==> config.mk <==
export PLATFORM = ihp-sg13g2
export DESIGN_NAME = atd_deserializer_flat
export DESIGN_NICKNAME = d
export VERILOG_FILES = /design/src/rtl/aes_pkg.sv /design/src/rtl/atd_deserializer_if.sv /design/src/rtl/byte_shift_reg.sv /design/src/rtl/atd_deserializer.sv /design/src/flat_wrapper.sv
export SDC_FILE = /design/constraint.sdc
export NUM_CORES = 1
export LEC_CHECK = 0
export BUFFER_PORTS_ARGS = -buffer_cell sg13g2_buf_2
export CAP_MARGIN = 10
export CORE_MARGIN = 24
export CORE_UTILIZATION = 27
export CTS_CLUSTER_DIAMETER = 60
export DETAILED_ROUTE_END_ITERATION = 8
export PLACE_DENSITY = 0.59
export SYNTH_ARGS = -nofsm -noshare
export SYNTH_HDL_FRONTEND = slang
export SYNTH_SLANG_ARGS = --single-unit
==> constraint.sdc <==
create_clock -name clk -period 1 [get_ports clk]
set_clock_uncertainty 0.15 [all_clocks]
set_input_delay 0.1 -clock clk [delete_from_list [all_inputs] [get_ports clk]]
set_output_delay 0.1 -clock clk [all_outputs]
set_load 0.005 [all_outputs]
==> src/rtl/aes_pkg.sv <==
// Shared types and constants for the AES data path.
//   BYTE_W/BLOCK_BYTES/BLOCK_W : byte and block geometry
//   CNT_W                      : width of a 0..BLOCK_BYTES byte counter
//   block_t/byte_t/cnt_t       : convenience vector types
//   deser_state_t              : deserializer FSM states
package aes_pkg;

    localparam int unsigned BYTE_W      = 8;
    localparam int unsigned BLOCK_BYTES = 16;
    localparam int unsigned BLOCK_W     = BYTE_W * BLOCK_BYTES;
    localparam int unsigned CNT_W       = 5;

    typedef logic [BLOCK_W-1:0] block_t;
    typedef logic [BYTE_W-1:0]  byte_t;
    typedef logic [CNT_W-1:0]   cnt_t;

    typedef enum logic {
        FILL = 1'b0,
        FULL = 1'b1
    } deser_state_t;

endpackage : aes_pkg

==> src/rtl/atd_deserializer_if.sv <==
// Byte-in / block-out bundle of the ATD deserializer.
//   master : byte source + control unit (drives byte_in, byte_valid, clear, atd_take)
//   slave  : deserializer (drives byte_ready, ATD_parallel, atd_full, byte_count, take_err)
interface atd_deserializer_if;
    import aes_pkg::*;

    byte_t  byte_in;
    logic   byte_valid;
    logic   byte_ready;
    logic   clear;
    logic   atd_take;
    block_t ATD_parallel;
    logic   atd_full;
    cnt_t   byte_count;
    logic   take_err;

    modport master (
        output byte_in, byte_valid, clear, atd_take,
        input  byte_ready, ATD_parallel, atd_full, byte_count, take_err
    );

    modport slave (
        input  byte_in, byte_valid, clear, atd_take,
        output byte_ready, ATD_parallel, atd_full, byte_count, take_err
    );

endinterface : atd_deserializer_if

==> src/rtl/byte_shift_reg.sv <==
// Left-shifting register that appends SHIFT_W bits at the LSB end per enable.
//   clk, rst : clock and synchronous active-high reset
//   clr_i    : synchronous clear to zero (wins over en_i)
//   en_i     : shift din_i in this cycle
//   din_i    : incoming SHIFT_W-bit chunk
//   q_o      : register contents; oldest chunk sits in the MSBs
module byte_shift_reg #(
    parameter int unsigned WIDTH   = 128,
    parameter int unsigned SHIFT_W = 8
) (
    input  logic               clk,
    input  logic               rst,
    input  logic               clr_i,
    input  logic               en_i,
    input  logic [SHIFT_W-1:0] din_i,
    output logic [WIDTH-1:0]   q_o
);

    logic [WIDTH-1:0] shift_q;
    logic [WIDTH-1:0] shift_d;

    // Next value: clear, shift-in, or hold
    always_comb begin
        shift_d = shift_q;
        if (clr_i) begin
            shift_d = '0;
        end else if (en_i) begin
            shift_d = {shift_q[WIDTH-SHIFT_W-1:0], din_i};
        end
    end

    always_ff @(posedge clk) begin
        if (rst) begin
            shift_q <= '0;
        end else begin
            shift_q <= shift_d;
        end
    end

    assign q_o = shift_q;

endmodule : byte_shift_reg

==> src/rtl/atd_deserializer.sv <==
// Packs BLOCK_BYTES handshaked bytes into one block for the data-register mux
// and holds it until the control unit takes it.
//   clk, rst     : clock and synchronous active-high reset
//   bus.slave    : byte_in/byte_valid/byte_ready byte handshake,
//                  clear (abort), atd_take (block consumed),
//                  ATD_parallel/atd_full (block out), byte_count, take_err (sticky)
module atd_deserializer
    import aes_pkg::*;
(
    input  logic               clk,
    input  logic               rst,
    atd_deserializer_if.slave  bus
);

    deser_state_t state_q, state_d;
    cnt_t         count_q, count_d;
    logic         full_q,  full_d;
    logic         err_q,   err_d;

    logic         byte_ready_c;
    logic         accept_c;
    block_t       block_w;

    // Ready depends only on state and clear, never on byte_valid
    assign byte_ready_c = (state_q == FILL) && !bus.clear;
    assign accept_c     = bus.byte_valid && byte_ready_c;

    byte_shift_reg #(
        .WIDTH   (BLOCK_W),
        .SHIFT_W (BYTE_W)
    ) u_shift (
        .clk   (clk),
        .rst   (rst),
        .clr_i (bus.clear),
        .en_i  (accept_c),
        .din_i (bus.byte_in),
        .q_o   (block_w)
    );

    // Next-state logic: clear beats take and accept
    always_comb begin
        state_d = state_q;
        count_d = count_q;
        full_d  = full_q;
        err_d   = err_q;

        if (bus.clear) begin
            state_d = FILL;
            count_d = '0;
            full_d  = 1'b0;
            err_d   = 1'b0;
        end else begin
            unique case (state_q)
                FILL: begin
                    if (bus.atd_take) begin
                        err_d = 1'b1;
                    end
                    if (accept_c) begin
                        count_d = count_q + cnt_t'(1);
                        if (count_q == cnt_t'(BLOCK_BYTES - 1)) begin
                            state_d = FULL;
                            full_d  = 1'b1;
                        end
                    end
                end
                FULL: begin
                    // Block contents stay in place; only the bookkeeping restarts
                    if (bus.atd_take) begin
                        state_d = FILL;
                        count_d = '0;
                        full_d  = 1'b0;
                    end
                end
                default: begin
                    state_d = FILL;
                end
            endcase
        end
    end

    always_ff @(posedge clk) begin
        if (rst) begin
            state_q <= FILL;
            count_q <= '0;
            full_q  <= 1'b0;
            err_q   <= 1'b0;
        end else begin
            state_q <= state_d;
            count_q <= count_d;
            full_q  <= full_d;
            err_q   <= err_d;
        end
    end

    assign bus.byte_ready   = byte_ready_c;
    assign bus.ATD_parallel = block_w;
    assign bus.atd_full     = full_q;
    assign bus.byte_count   = count_q;
    assign bus.take_err     = err_q;

endmodule : atd_deserializer
==> src/flat_wrapper.sv <==
// flat-port wrapper written by rule: the top's interface ports become plain ports
module atd_deserializer_flat import aes_pkg::*;
  (clk, rst, bus_byte_in, bus_byte_valid, bus_clear, bus_atd_take, bus_byte_ready, bus_ATD_parallel, bus_atd_full, bus_byte_count, bus_take_err);
  atd_deserializer_if bus_i ();
  input  logic clk;
  input  logic rst;
  input wire logic [$bits(bus_i.byte_in)-1:0] bus_byte_in;
  input wire logic [$bits(bus_i.byte_valid)-1:0] bus_byte_valid;
  input wire logic [$bits(bus_i.clear)-1:0] bus_clear;
  input wire logic [$bits(bus_i.atd_take)-1:0] bus_atd_take;
  output wire logic [$bits(bus_i.byte_ready)-1:0] bus_byte_ready;
  output wire logic [$bits(bus_i.ATD_parallel)-1:0] bus_ATD_parallel;
  output wire logic [$bits(bus_i.atd_full)-1:0] bus_atd_full;
  output wire logic [$bits(bus_i.byte_count)-1:0] bus_byte_count;
  output wire logic [$bits(bus_i.take_err)-1:0] bus_take_err;
  assign bus_i.byte_in = bus_byte_in;
  assign bus_i.byte_valid = bus_byte_valid;
  assign bus_i.clear = bus_clear;
  assign bus_i.atd_take = bus_atd_take;
  assign bus_byte_ready = bus_i.byte_ready;
  assign bus_ATD_parallel = bus_i.ATD_parallel;
  assign bus_atd_full = bus_i.atd_full;
  assign bus_byte_count = bus_i.byte_count;
  assign bus_take_err = bus_i.take_err;
  atd_deserializer u_core (.clk(clk), .rst(rst), .bus(bus_i));
endmodule
==> results of run 1 <==
-- cells in the final DEF, fill, tap and decap left out --
cell	n
nand2_1	114
buf_4	25
xor2_1	3
dfrbpq_1	67
or2_1	1
and2_1	2
nand2_2	145
inv_1	10
o21ai_1	2
nand3_1	4
dfrbpq_2	69
nand2b_1	3
nor2_2	2
nor2b_1	1
and2_2	1
dlygate4sd3_1	11
nor2_1	3
buf_16	44
a21oi_1	5
buf_2	149
buf_8	76
nand4_1	2
buf_1	81
or3_1	1
a21oi_2	125
tiehi	136
-- sequential cells by signal, indices dropped and copies added (netlist names) --
name and cells:
u_core.u_shift.q_o 128, u_core.state_q 1, u_core.bus.take_err 1, u_core.bus.atd_full 1, u_core.bus.byte_count 5
-- where the power goes --
group	switching (µW)	total, µW	internal, µW
clock	2080	6860	4770
combinational	372	823	451
sequential	5.41	7400	7400
total	2460	15100	12600
-- final cells by class --
cell class | count | area share
Timing Repair Buffer | 336 | 0.256
Clock buffer | 50 | 0.0812
Tie cell | 136 | 0.0530
Clock inverter | 8 | 0.00234
Sequential cell | 136 | 0.365
Inverter | 2 | 0.000585
Multi-Input combinational cell | 414 | 0.243
-- worst max-delay path: stages, from the launching register on --
cell and delay (ns):
dfrbpq_2 0.18, nor2_2 0.08, and2_2 0.17, buf_8 0.10
buf_16 0.08, buf_2 0.09, buf_16 0.08, nand2_2 0.04
a21oi_2 0.07
-- through the flow --
| stage | hold slack, ns | util | setup TNS [ns] |
|---|---|---|---|
| floorplan | 0.0535 | - | -7.14 |
| global placement | 0.122 | 0.344 | -12.39 |
| detailed placement | 0.125 | 0.344 | -11.97 |
| CTS | -0.130 | 0.399 | -11.41 |
| global route | -0.166 | 0.426 | -25.47 |
| finish | -0.115 | 0.426 | -11.19 |
-- routing by layer --
layer	track usage	vias up	share of wire	wire, µm
Metal2	0.124	2283	0.54	14900
Metal5	0	-	0	0
Metal3	0.0892	18	0.46	12700
Metal1	-	2884	-	-
Metal4	0	0	0.0028	78
-- worst paths after layout --
check,cells after the start,endpoint,slack [ns]
setup / recovery,8,u_core.u_shift.q_o[3],-0.16
hold / removal,4,u_core.bus.take_err,-0.12
setup reg to reg,8,u_core.u_shift.q_o[3],-0.16
hold reg to reg,2,u_core.bus.take_err,0.14
-- what timing repair did --
action / 4_1_cts / 5_1_grt
pin swaps: 16 / 36
gates resized for setup: 76 / 128
endpoints found under the hold margin: 19 / 4
setup endpoints to repair: 136 / 206
gates cloned: 0 / 0
setup buffers: 6 / 71
-- cells by family (layout without fill, tap and decap cells) --
group	count (synthesis)	count (layout)
simple gates	279	279
flops	136	136
compound gates	132	132
buf+inv	47	396
xor+xnor	3	3
other cells	1	136
==> summary.txt, run 1 <==
STA
  – Setup violators final: about 130
  – Fmax: 862 MHz
  – Final hold slack: -0.115 ns
  – Max-fanout violation count: 1
  – Fin crit period: around 1.2 ns
  – Final Max Tran Viols: 0
  – Worst Tran Pin Value: roughly 0.18 ns
  – Relative slew margins: 0.928
  – Part of the cycle the worst path needs: 1.16
  – Setup ws final: -0.161 ns
  – Final Hold Viols: 2
  – Unrepaired setup endpoints after global routing: yes

Outcome
  – Failing checks: hold timing, fanout limit, setup timing
  – Status: complete, but fails checks

Synthesis
  – Synth Flop Type: dfrbpq_1
  – Sequential area share after synthesis: 0.556
  – Post-synthesis compound-gate area fraction: 0.145
  – Yosys cell types: 23
  – Dominant cells by area after synthesis: dfrbpq_1, a21oi_2, nand2_2
  – Synth top cells by count: nand2_1, dfrbpq_1, nand2_2
  – Post-synthesis simple-gate area fraction: 0.206
  – Average size of a mapped cell: around 20 µm²
  – Largest family of logic cells by synthesized area: simple AND/OR/NAND/NOR gates
  – Mux cell area share after synthesis: 0
  – Share of the synthesized area in the top cell type: 0.556
  – Cells after synthesis: 598
  – Synthesized area: 0.0120 mm²
  – XOR/XNOR share of the synthesized area: 0.00363
  – Yosys reg bits: around 140
  – Synth warnings: 1
  – Top-count cell post-synth: nand2_1
  – Area leader, netlist: dfrbpq_1

Setup path
  – Worst setup EP type: flop
  – Crit path launch: u_core.state_q
  – CP startpoint kind: flop
  – Worst Path Class, Setup: reg -> reg
  – Worst EP required: approximately 1.1 ns
  – CP Max Fanout: 8
  – Reg-to-reg startpoint: u_core.state_q
  – CP arrival: approximately 1.3 ns

Clock network
  – CTS tree: built
  – Root Buffer: buf_8
  – H-tree levels: 5
  – CTS Hold Bufs: 11
  – Clock Path Buffers: 3
  – Num CTS Buffers: 49
  – Clock sinks: roughly 140
  – Clk slew on worst S/H paths: 0.03 ns
  – Later-pin clock latency in the skew report: between 0.3 and 0.4 ns

Cells and area
  – Area delta synth->final: 55.3%
  – Share of layout cells above drive strength 1: 0.588
  – Final net count: 1,088
  – Final std cells w/o fill: approximately 1,100
  – Multi-input logic area: about 0.0045 mm²
  – Final Cell Area: about 0.019 mm²
  – # diodes: 0
  – # fillers: roughly 2,600
  – Register area: ~0.0068 mm²

Place
  – IO Port Bufs: 148
  – DP Wirelength: roughly 20,000 µm
  – Placer Congestion: 0.533
  – Cells after DPL: about 940
  – DP Area: ~0.015 mm²
  – Pre-CTS WS: -0.150 ns

Power and ir drop
  – Pwr Total: 15,100 µW
  – Worst IR Drop VDD: between 10 and 15 mV
  – Cell Pwr Density: between 800 and 900 mW/mm²
  – Lkg Pwr: about 1.7 µW

Routing
  – ANT nets after route: 0
  – Final wirelength: between 20,000 and 30,000 µm
  – Number of vias after detailed routing: approximately 5,200
  – Avg WL per Cell: 25.5 µm
  – # DRC: 0
  – Router iterations before antenna repair: 4
  – DRT iter0 DRCs: between 150 and 200
  – Via/cell ratio: ~4.8

GRT
  – Pin count of the biggest net entering global routing: 17
  – Total global routing track utilization: 0.0524
  – First-pass GRT wire length: approximately 39,000 µm
  – Number of global-route vias before repair: roughly 5,400
  – Total congestion overflow: 0
  – Antenna violations before repair: 0

Hold path
  – Hold_sp: bus_clear
  – Hold crit path type: in -> reg

Floorplan
  – Chip height: ~260 µm
  – Tap cell count: 0
  – Num rows: 55
  – I/O pin count: roughly 150
  – Core footprint: around 0.044 mm²
  – Die width: between 200 and 300 µm
  – Die area: around 0.067 mm²
  – Initial Util: 0.274

Job
  – Maximum capacitance violations: 0
(Power assumes the default switching activity.)
==> run 2, diff against run 1 <==
==> constraint.sdc (replaced) <==
create_clock -name clk -period 1 [get_ports clk]
set_clock_uncertainty 0.15 [all_clocks]
set_input_delay 0.15 -clock clk [delete_from_list [all_inputs] [get_ports clk]]
set_output_delay 0.15 -clock clk [all_outputs]
set_load 0.005 [all_outputs]
==> summary.txt, run 2 (synthesis gave the netlist of run 1 again) <==
STA
  – Final Max Tran Viols: 0 (unchanged)
  – Unrepaired setup endpoints after global routing: yes (unchanged)
  – Setup ws final: -0.115 ns (was -0.161 ns)
  – Relative slew margins: 0.914 (was 0.928)
  – Setup violators final: 135 (was 134)
  – Part of the cycle the worst path needs: 1.12 (was 1.16)
  – Fmax: 897 MHz (was 862 MHz)
  – Worst Tran Pin Value: 0.215 ns (was 0.181 ns)
  – Fin crit period: 1.12 ns (was 1.16 ns)
  – Max-fanout violation count: 1 (unchanged)
  – Final Hold Viols: 0 (was 2)

Power and ir drop
  – Lkg Pwr: 1.68 µW (was 1.73 µW)
  – Cell Pwr Density: 769 mW/mm² (was 810 mW/mm²)
  – Pwr Total: 15,200 µW (was 15,100 µW)
  – Worst IR Drop VDD: 47.3 mV (was 13.3 mV)

Routing
  – # DRC: 0 (unchanged)
  – DRT iter0 DRCs: 191 (was 177)
  – Avg WL per Cell: 25.1 µm (was 25.5 µm)
  – Number of vias after detailed routing: 5,467 (was 5,185)
  – Metal4 WL: 96 µm (was 78 µm)
  – Router iterations before antenna repair: 4 (unchanged)
  – ANT nets after route: 0 (unchanged)
  – Via/cell ratio: 4.67 (was 4.79)
  – Final wirelength: 29,400 µm (was 27,600 µm)
  – Metal2 WL: 16,300 µm (was 14,900 µm)
  – WL Metal3: 13,000 µm (was 12,700 µm)

Outcome
  – Failing checks: fanout limit, setup timing (was hold timing, fanout limit, setup timing)
  – Status: complete, but fails checks (unchanged)

Clock network
  – Clock sinks: 136 (unchanged)
  – Num CTS Buffers: 49 (unchanged)
  – Root Buffer: buf_8 (unchanged)
  – H-tree levels: 5 (unchanged)
  – Clock Path Buffers: 3 (unchanged)
  – Clk slew on worst S/H paths: 0.03 ns (about the same)
  – CTS tree: built (unchanged)
  – Later-pin clock latency in the skew report: 0.37 ns (was 0.38 ns)

Hold path
  – Worst hold stages: 4 (unchanged)
  – Hold crit path type: in -> reg (unchanged)
  – Hold_sp: rst (was bus_clear)
  – Endpoint, Worst Hold: u_core.state_q (was u_core.bus.take_err)

Setup path
  – CP Cell Sequence: nor2_2 > buf_2 > nand2_2 > buf_8 > buf_8 > buf_8 > nand2_1 > a21oi_1 (was nor2_2 > and2_2 > buf_8 > buf_16 > buf_2 > buf_16 > nand2_2 > a21oi_2)
  – Reg2reg setup slack: -0.12 ns (was -0.16 ns)
  – CP Max Fanout: 7 (was 8)
  – Worst path most repeated cell: buf_8 (was buf_16)
  – CP startpoint kind: flop (unchanged)
  – Worst path slowest cell: dfrbpq_2 (unchanged)
  – Reg-to-reg startpoint: u_core.state_q (unchanged)
  – CP peak stage delay: 0.18 ns (about the same)
  – Crit path launch: u_core.state_q (unchanged)
  – Worst r2r path cells: 8 (unchanged)
  – CP arrival: 1.21 ns (was 1.27 ns)
  – Worst setup EP type: flop (unchanged)
  – Reg2reg end: u_core.u_shift.q_o[101] (was u_core.u_shift.q_o[3])
  – Worst Path Class, Setup: reg -> reg (unchanged)
  – Worst EP required: 1.09 ns (was 1.11 ns)

GRT
  – First-pass GRT wire length: 41,100 µm (was 39,300 µm)
  – Antenna violations before repair: 0 (unchanged)
  – GR Util Metal2: 0.133 (was 0.124)
  – Metal3 usage: 0.0920 (was 0.0892)
  – Number of global-route vias before repair: 5,554 (was 5,416)
  – Pin count of the biggest net entering global routing: 17 (unchanged)
  – Total global routing track utilization: 0.0553 (was 0.0524)
  – GR Util Metal4: 0.0000655 (was 0)
  – Most Crowded Layer GR: Metal2 (unchanged)
  – Total congestion overflow: 0 (unchanged)

Place
  – Placer Congestion: 0.535 (was 0.533)
  – IO Port Bufs: 148 (unchanged)
  – Cells after DPL: 941 (unchanged)
  – DP Wirelength: 20,400 µm (was 20,300 µm)
  – DP Area: 0.0149 mm² (was 0.0150 mm²)

Floorplan
  – Die width: 259 µm (unchanged)
  – Num rows: 55 (unchanged)
  – Core footprint: 0.0437 mm² (unchanged)
  – I/O pin count: 149 (unchanged)
  – Initial Util: 0.274 (unchanged)
  – Die area: 0.0669 mm² (unchanged)
  – Tap cell count: 0 (unchanged)
  – Chip height: 259 µm (unchanged)

Cells and area
  – Share of layout cells above drive strength 1: 0.614 (was 0.588)
  – Final Cell Area: 0.0197 mm² (was 0.0186 mm²)
  – # fillers: 2,588 (was 2,616)
  – Number of flip-flops under the largest register name: 128 (unchanged)
  – Area delta synth->final: 64.4% (was 55.3%)
  – Commonest non-fill, non-tap cell in the layout: nand2_2 (was buf_2)
  – Core Util, Final: 0.451 (was 0.426)
  – Commonest non-fill, non-tap cells in the layout: nand2_2, buf_1, buf_2 (was buf_2, nand2_2, tiehi)
  – Final std cells w/o fill: 1,170 (was 1,082)
  – # diodes: 0 (unchanged)
  – Final net count: 1,176 (was 1,088)

Job
  – Maximum capacitance violations: 0 (unchanged)
-- run 2: critical path: cells and delay by family, from the launching register on --
| family | cells | cell delay, ns |
|---|---|---|
| AO/OA/AOI/OAI | 1 | 0.06 |
| buffers and inverters | 4 | 0.39 |
| flip-flops | 1 | 0.18 |
| AND/OR/NAND/NOR | 3 | 0.21 |
-- run 2: how the worst max path moves through the flow --
stage | end | slack (ns)
6_report | u_core.u_shift.q_o[101] | -0.12
3_5_place_dp | u_core.u_shift.q_o[39] | -0.37
2_1_floorplan | u_core.u_shift.q_o[17] | -0.07
5_1_grt | u_core.u_shift.q_o[49] | -0.17
4_1_cts | bus_byte_ready | -0.14
3_3_place_gp | u_core.u_shift.q_o[4] | -0.16
-- run 2: what timing repair did --
action,CTS,global route
setup endpoints to repair,231,240
setup buffers,32,133
pin swaps,51,68
hold buffers,11,0
resized for setup,236,92
endpoints found under the hold margin,16,0
-- run 2: layout make-up --
type / instances / area (µm²) / area share
flip-flops and latches: 136 / 6890 / 0.350
repair buffers: 424 / 5680 / 0.288
multi-input cells: 414 / 4580 / 0.233
clock buffers: 50 / 1510 / 0.0767
tie cells: 136 / 987 / 0.0501
clock inverters: 8 / 43.5 / 0.00221
inverters: 2 / 10.9 / 0.000552
-- run 2: report_power, final --
part           internal, µW  switching (µW)  total (µW)
sequential             7410            5.51        7410
combinational           479             386         865
clock                  4770            2100        6870
-- run 2: per-layer routing --
metal,share of wire,vias up
Metal5,0,-
Metal4,0.0033,0
Metal3,0.44,23
Metal2,0.56,2384
Metal1,-,3060
-- run 2: through the flow --
stage	worst slack [ns]	TNS [ns]	hold slack [ns]
after floorplan	-0.0699	-7.14	0.104
after global placement	-0.158	-16.80	0.124
after detailed placement	-0.374	-20.08	0.130
after CTS	-0.141	-13.43	0.0177
after global routing	-0.173	-18.73	0.0391
final	-0.115	-10.94	0.0425
==> run 3, diff against run 2 <==
ABC_AREA = 1   (was default)
PLACE_DENSITY = 0.6   (was 0.59)
==> summary.txt, run 3 <==
Synthesis
  – Synth top cells by count: a21oi_1, dfrbpq_1, o21ai_1 (was nand2_1, dfrbpq_1, nand2_2)
  – Dominant cells by area after synthesis: dfrbpq_1, a21oi_1, o21ai_1 (was dfrbpq_1, a21oi_2, nand2_2)
  – Top-count cell post-synth: a21oi_1 (was nand2_1)
  – Cells after synthesis: 541 (was 598)
  – Share of the synthesized area in the top cell type: 0.646 (was 0.556)
  – Synth Flop Type: dfrbpq_1 (unchanged)
  – Synth warnings: 1 (unchanged)
  – Yosys cell types: 18 (was 23)
  – Sequential area share after synthesis: 0.646 (was 0.556)
  – Average size of a mapped cell: 19.1 µm² (was 20.0 µm²)
  – Synthesized area: 0.0103 mm² (was 0.0120 mm²)
  – Yosys reg bits: 136 (unchanged)
  – Area leader, netlist: dfrbpq_1 (unchanged)

Routing
  – Final wirelength: 26,500 µm (was 29,400 µm)
  – Avg WL per Cell: 25.4 µm (was 25.1 µm)
  – Router iterations before antenna repair: 5 (was 4)
  – DRT iter0 DRCs: 218 (was 191)
  – Via/cell ratio: 4.90 (was 4.67)
  – # DRC: 0 (unchanged)
  – ANT nets after route: 0 (unchanged)
  – Number of vias after detailed routing: 5,111 (was 5,467)

Floorplan
  – I/O pin count: 149 (unchanged)
  – Die area: 0.0593 mm² (was 0.0669 mm²)
  – Die width: 244 µm (was 259 µm)
  – Num rows: 51 (was 55)
  – Core footprint: 0.0377 mm² (was 0.0437 mm²)
  – Chip height: 244 µm (was 259 µm)
  – Initial Util: 0.274 (about the same)
  – Tap cell count: 0 (unchanged)

Setup path
  – Worst path slowest cell: dfrbpq_2 (unchanged)
  – Worst r2r path cells: 9 (was 8)
  – Worst EP required: 1.11 ns (was 1.09 ns)
  – CP startpoint kind: flop (unchanged)
  – Worst Path Class, Setup: reg -> reg (unchanged)
  – CP Max Fanout: 8 (was 7)
  – CP arrival: 1.28 ns (was 1.21 ns)
  – CP peak stage delay: 0.18 ns (about the same)
  – CP Buf/Inv Count: 5 (was 4)
  – Critical Path Stages: 9 (was 8)
  – Worst setup EP type: flop (unchanged)
  – Cell family with most CP delay: buffers and inverters (unchanged)
  – CP Cell Sequence: nor2_2 > nand2_2 > buf_8 > buf_16 > buf_1 > buf_16 > buf_8 > o21ai_1 > a21oi_1 (was nor2_2 > buf_2 > nand2_2 > buf_8 > buf_8 > buf_8 > nand2_1 > a21oi_1)

Clock network
  – Root Buffer: buf_8 (unchanged)
  – Clock Path Buffers: 3 (unchanged)
  – Clk slew on worst S/H paths: 0.03 ns (about the same)
  – H-tree levels: 5 (unchanged)
  – Num CTS Buffers: 49 (unchanged)
  – CTS tree: built (unchanged)
  – Clock sinks: 136 (unchanged)
  – Later-pin clock latency in the skew report: 0.38 ns (was 0.37 ns)

STA
  – Unrepaired setup endpoints after global routing: yes (unchanged)
  – Setup ws final: -0.170 ns (was -0.115 ns)
  – Fmax: 855 MHz (was 897 MHz)
  – Setup violators final: 137 (was 135)
  – Final Hold Viols: 0 (unchanged)
  – Fin crit period: 1.17 ns (was 1.12 ns)
  – Worst Tran Pin Value: 0.183 ns (was 0.215 ns)
  – Part of the cycle the worst path needs: 1.17 (was 1.12)
  – Final Max Tran Viols: 0 (unchanged)
  – Max-fanout violation count: 1 (unchanged)
  – Relative slew margins: 0.927 (was 0.914)
  – Sum of negative setup slack: -10.02 ns (was -10.94 ns)

GRT
  – Antenna violations before repair: 0 (unchanged)
  – First-pass GRT wire length: 36,800 µm (was 41,100 µm)
  – Total global routing track utilization: 0.0556 (was 0.0553)
  – Pin count of the biggest net entering global routing: 17 (unchanged)
  – Total congestion overflow: 0 (unchanged)
  – Number of global-route vias before repair: 5,138 (was 5,554)

Cells and area
  – Commonest non-fill, non-tap cells in the layout: tiehi, buf_2, a21oi_1 (was nand2_2, buf_1, buf_2)
  – Share of layout cells above drive strength 1: 0.372 (was 0.614)
  – Final net count: 1,049 (was 1,176)
  – Core Util, Final: 0.472 (was 0.451)
  – Area delta synth->final: 72.2% (was 64.4%)
  – Number of flip-flops under the largest register name: 128 (unchanged)
  – # diodes: 0 (unchanged)
  – Final std cells w/o fill: 1,042 (was 1,170)
  – Commonest non-fill, non-tap cell in the layout: tiehi (was nand2_2)

Power and ir drop
  – Pwr Total: 15,600 µW (was 15,200 µW)
  – Worst IR Drop VDD: 17.9 mV (was 47.3 mV)
  – Cell Pwr Density: 879 mW/mm² (was 769 mW/mm²)
  – Lkg Pwr: 1.43 µW (was 1.68 µW)

Outcome
  – Status: complete, but fails checks (unchanged)
  – Failing checks: fanout limit, setup timing (unchanged)

Place
  – Placer Congestion: 0.545 (was 0.535)
  – DP Wirelength: 18,800 µm (was 20,400 µm)
  – IO Port Bufs: 148 (unchanged)
  – Cells after DPL: 879 (was 941)

Job
  – Maximum capacitance violations: 0 (unchanged)

Hold path
  – Hold crit path type: in -> reg (unchanged)
  – Worst hold stages: 6 (was 4)
[run 3: layer usage]
metal,share of wire,wire length [µm],GRT usage
Metal4,0.014,361,0
Metal5,0,0,0
Metal3,0.44,11600,0.0916
Metal2,0.55,14600,0.135
[run 3: path summary, 6_finish.rpt]
check                                           start                     end  slack, ns
worst max-delay path                   u_core.state_q   u_core.u_shift.q_o[3]      -0.17
worst min-delay path                              rst  u_core.u_shift.q_o[45]       0.02
worst max register to register         u_core.state_q   u_core.u_shift.q_o[3]      -0.17
worst min register to register  u_core.u_shift.q_o[4]  u_core.u_shift.q_o[12]       0.15
[run 3: cells by family (layout without fill, tap and decap cells)]
logic type	after synthesis	in the layout	synth area share
AO/OA/AOI/OAI	267	267	0.235
buffers and inverters	116	482	0.102
flip-flops	136	136	0.646
AND/OR/NAND/NOR	21	21	0.0167
other	1	136	0.000703
[run 3: worst register-to-register path: stages, from the launching register on]
cell	delay, ns
dfrbpq_2	0.18
nor2_2	0.07
nand2_2	0.07
buf_8	0.11
buf_16	0.08
buf_1	0.10
buf_16	0.09
buf_8	0.07
o21ai_1	0.09
a21oi_1	0.04
[run 3: report_power, final]
part           switching, µW  internal (µW)
sequential              65.0           7600
combinational            475            663
clock                   2050           4760
total                   2590          13000
[run 3: cell type report]
| class | instances | area (µm²) |
|---|---|---|
| clock buffers | 49 | 1500 |
| clock inverters | 8 | 43.5 |
| fillers | 2129 | 19900 |
| inverters | 74 | 432 |
| multi-input cells | 288 | 2670 |
| flip-flops and latches | 136 | 6810 |
| tie cells | 136 | 987 |
| repair buffers | 351 | 5330 |
[run 3: through the flow]
step	worst slack (ns)	cell area, µm²	hold slack, ns
2_1_floorplan	0.0319	11300	0.107
3_3_place_gp	-0.114	13500	0.130
3_5_place_dp	-0.414	13500	0.131
4_1_cts	-0.106	16200	0.00361
5_1_grt	-0.248	17800	0.0126
6_report	-0.170	17800	0.0223
[run 3: what timing repair did]
item | in CTS | in global routing
pin swaps | 8 | 18
setup endpoints to repair | 158 | 221
gates resized for setup | 100 | 111
endpoints found under the hold margin | 17 | 11
setup buffers | 15 | 75
cloned | 0 | 0
hold buffers | 12 | 10
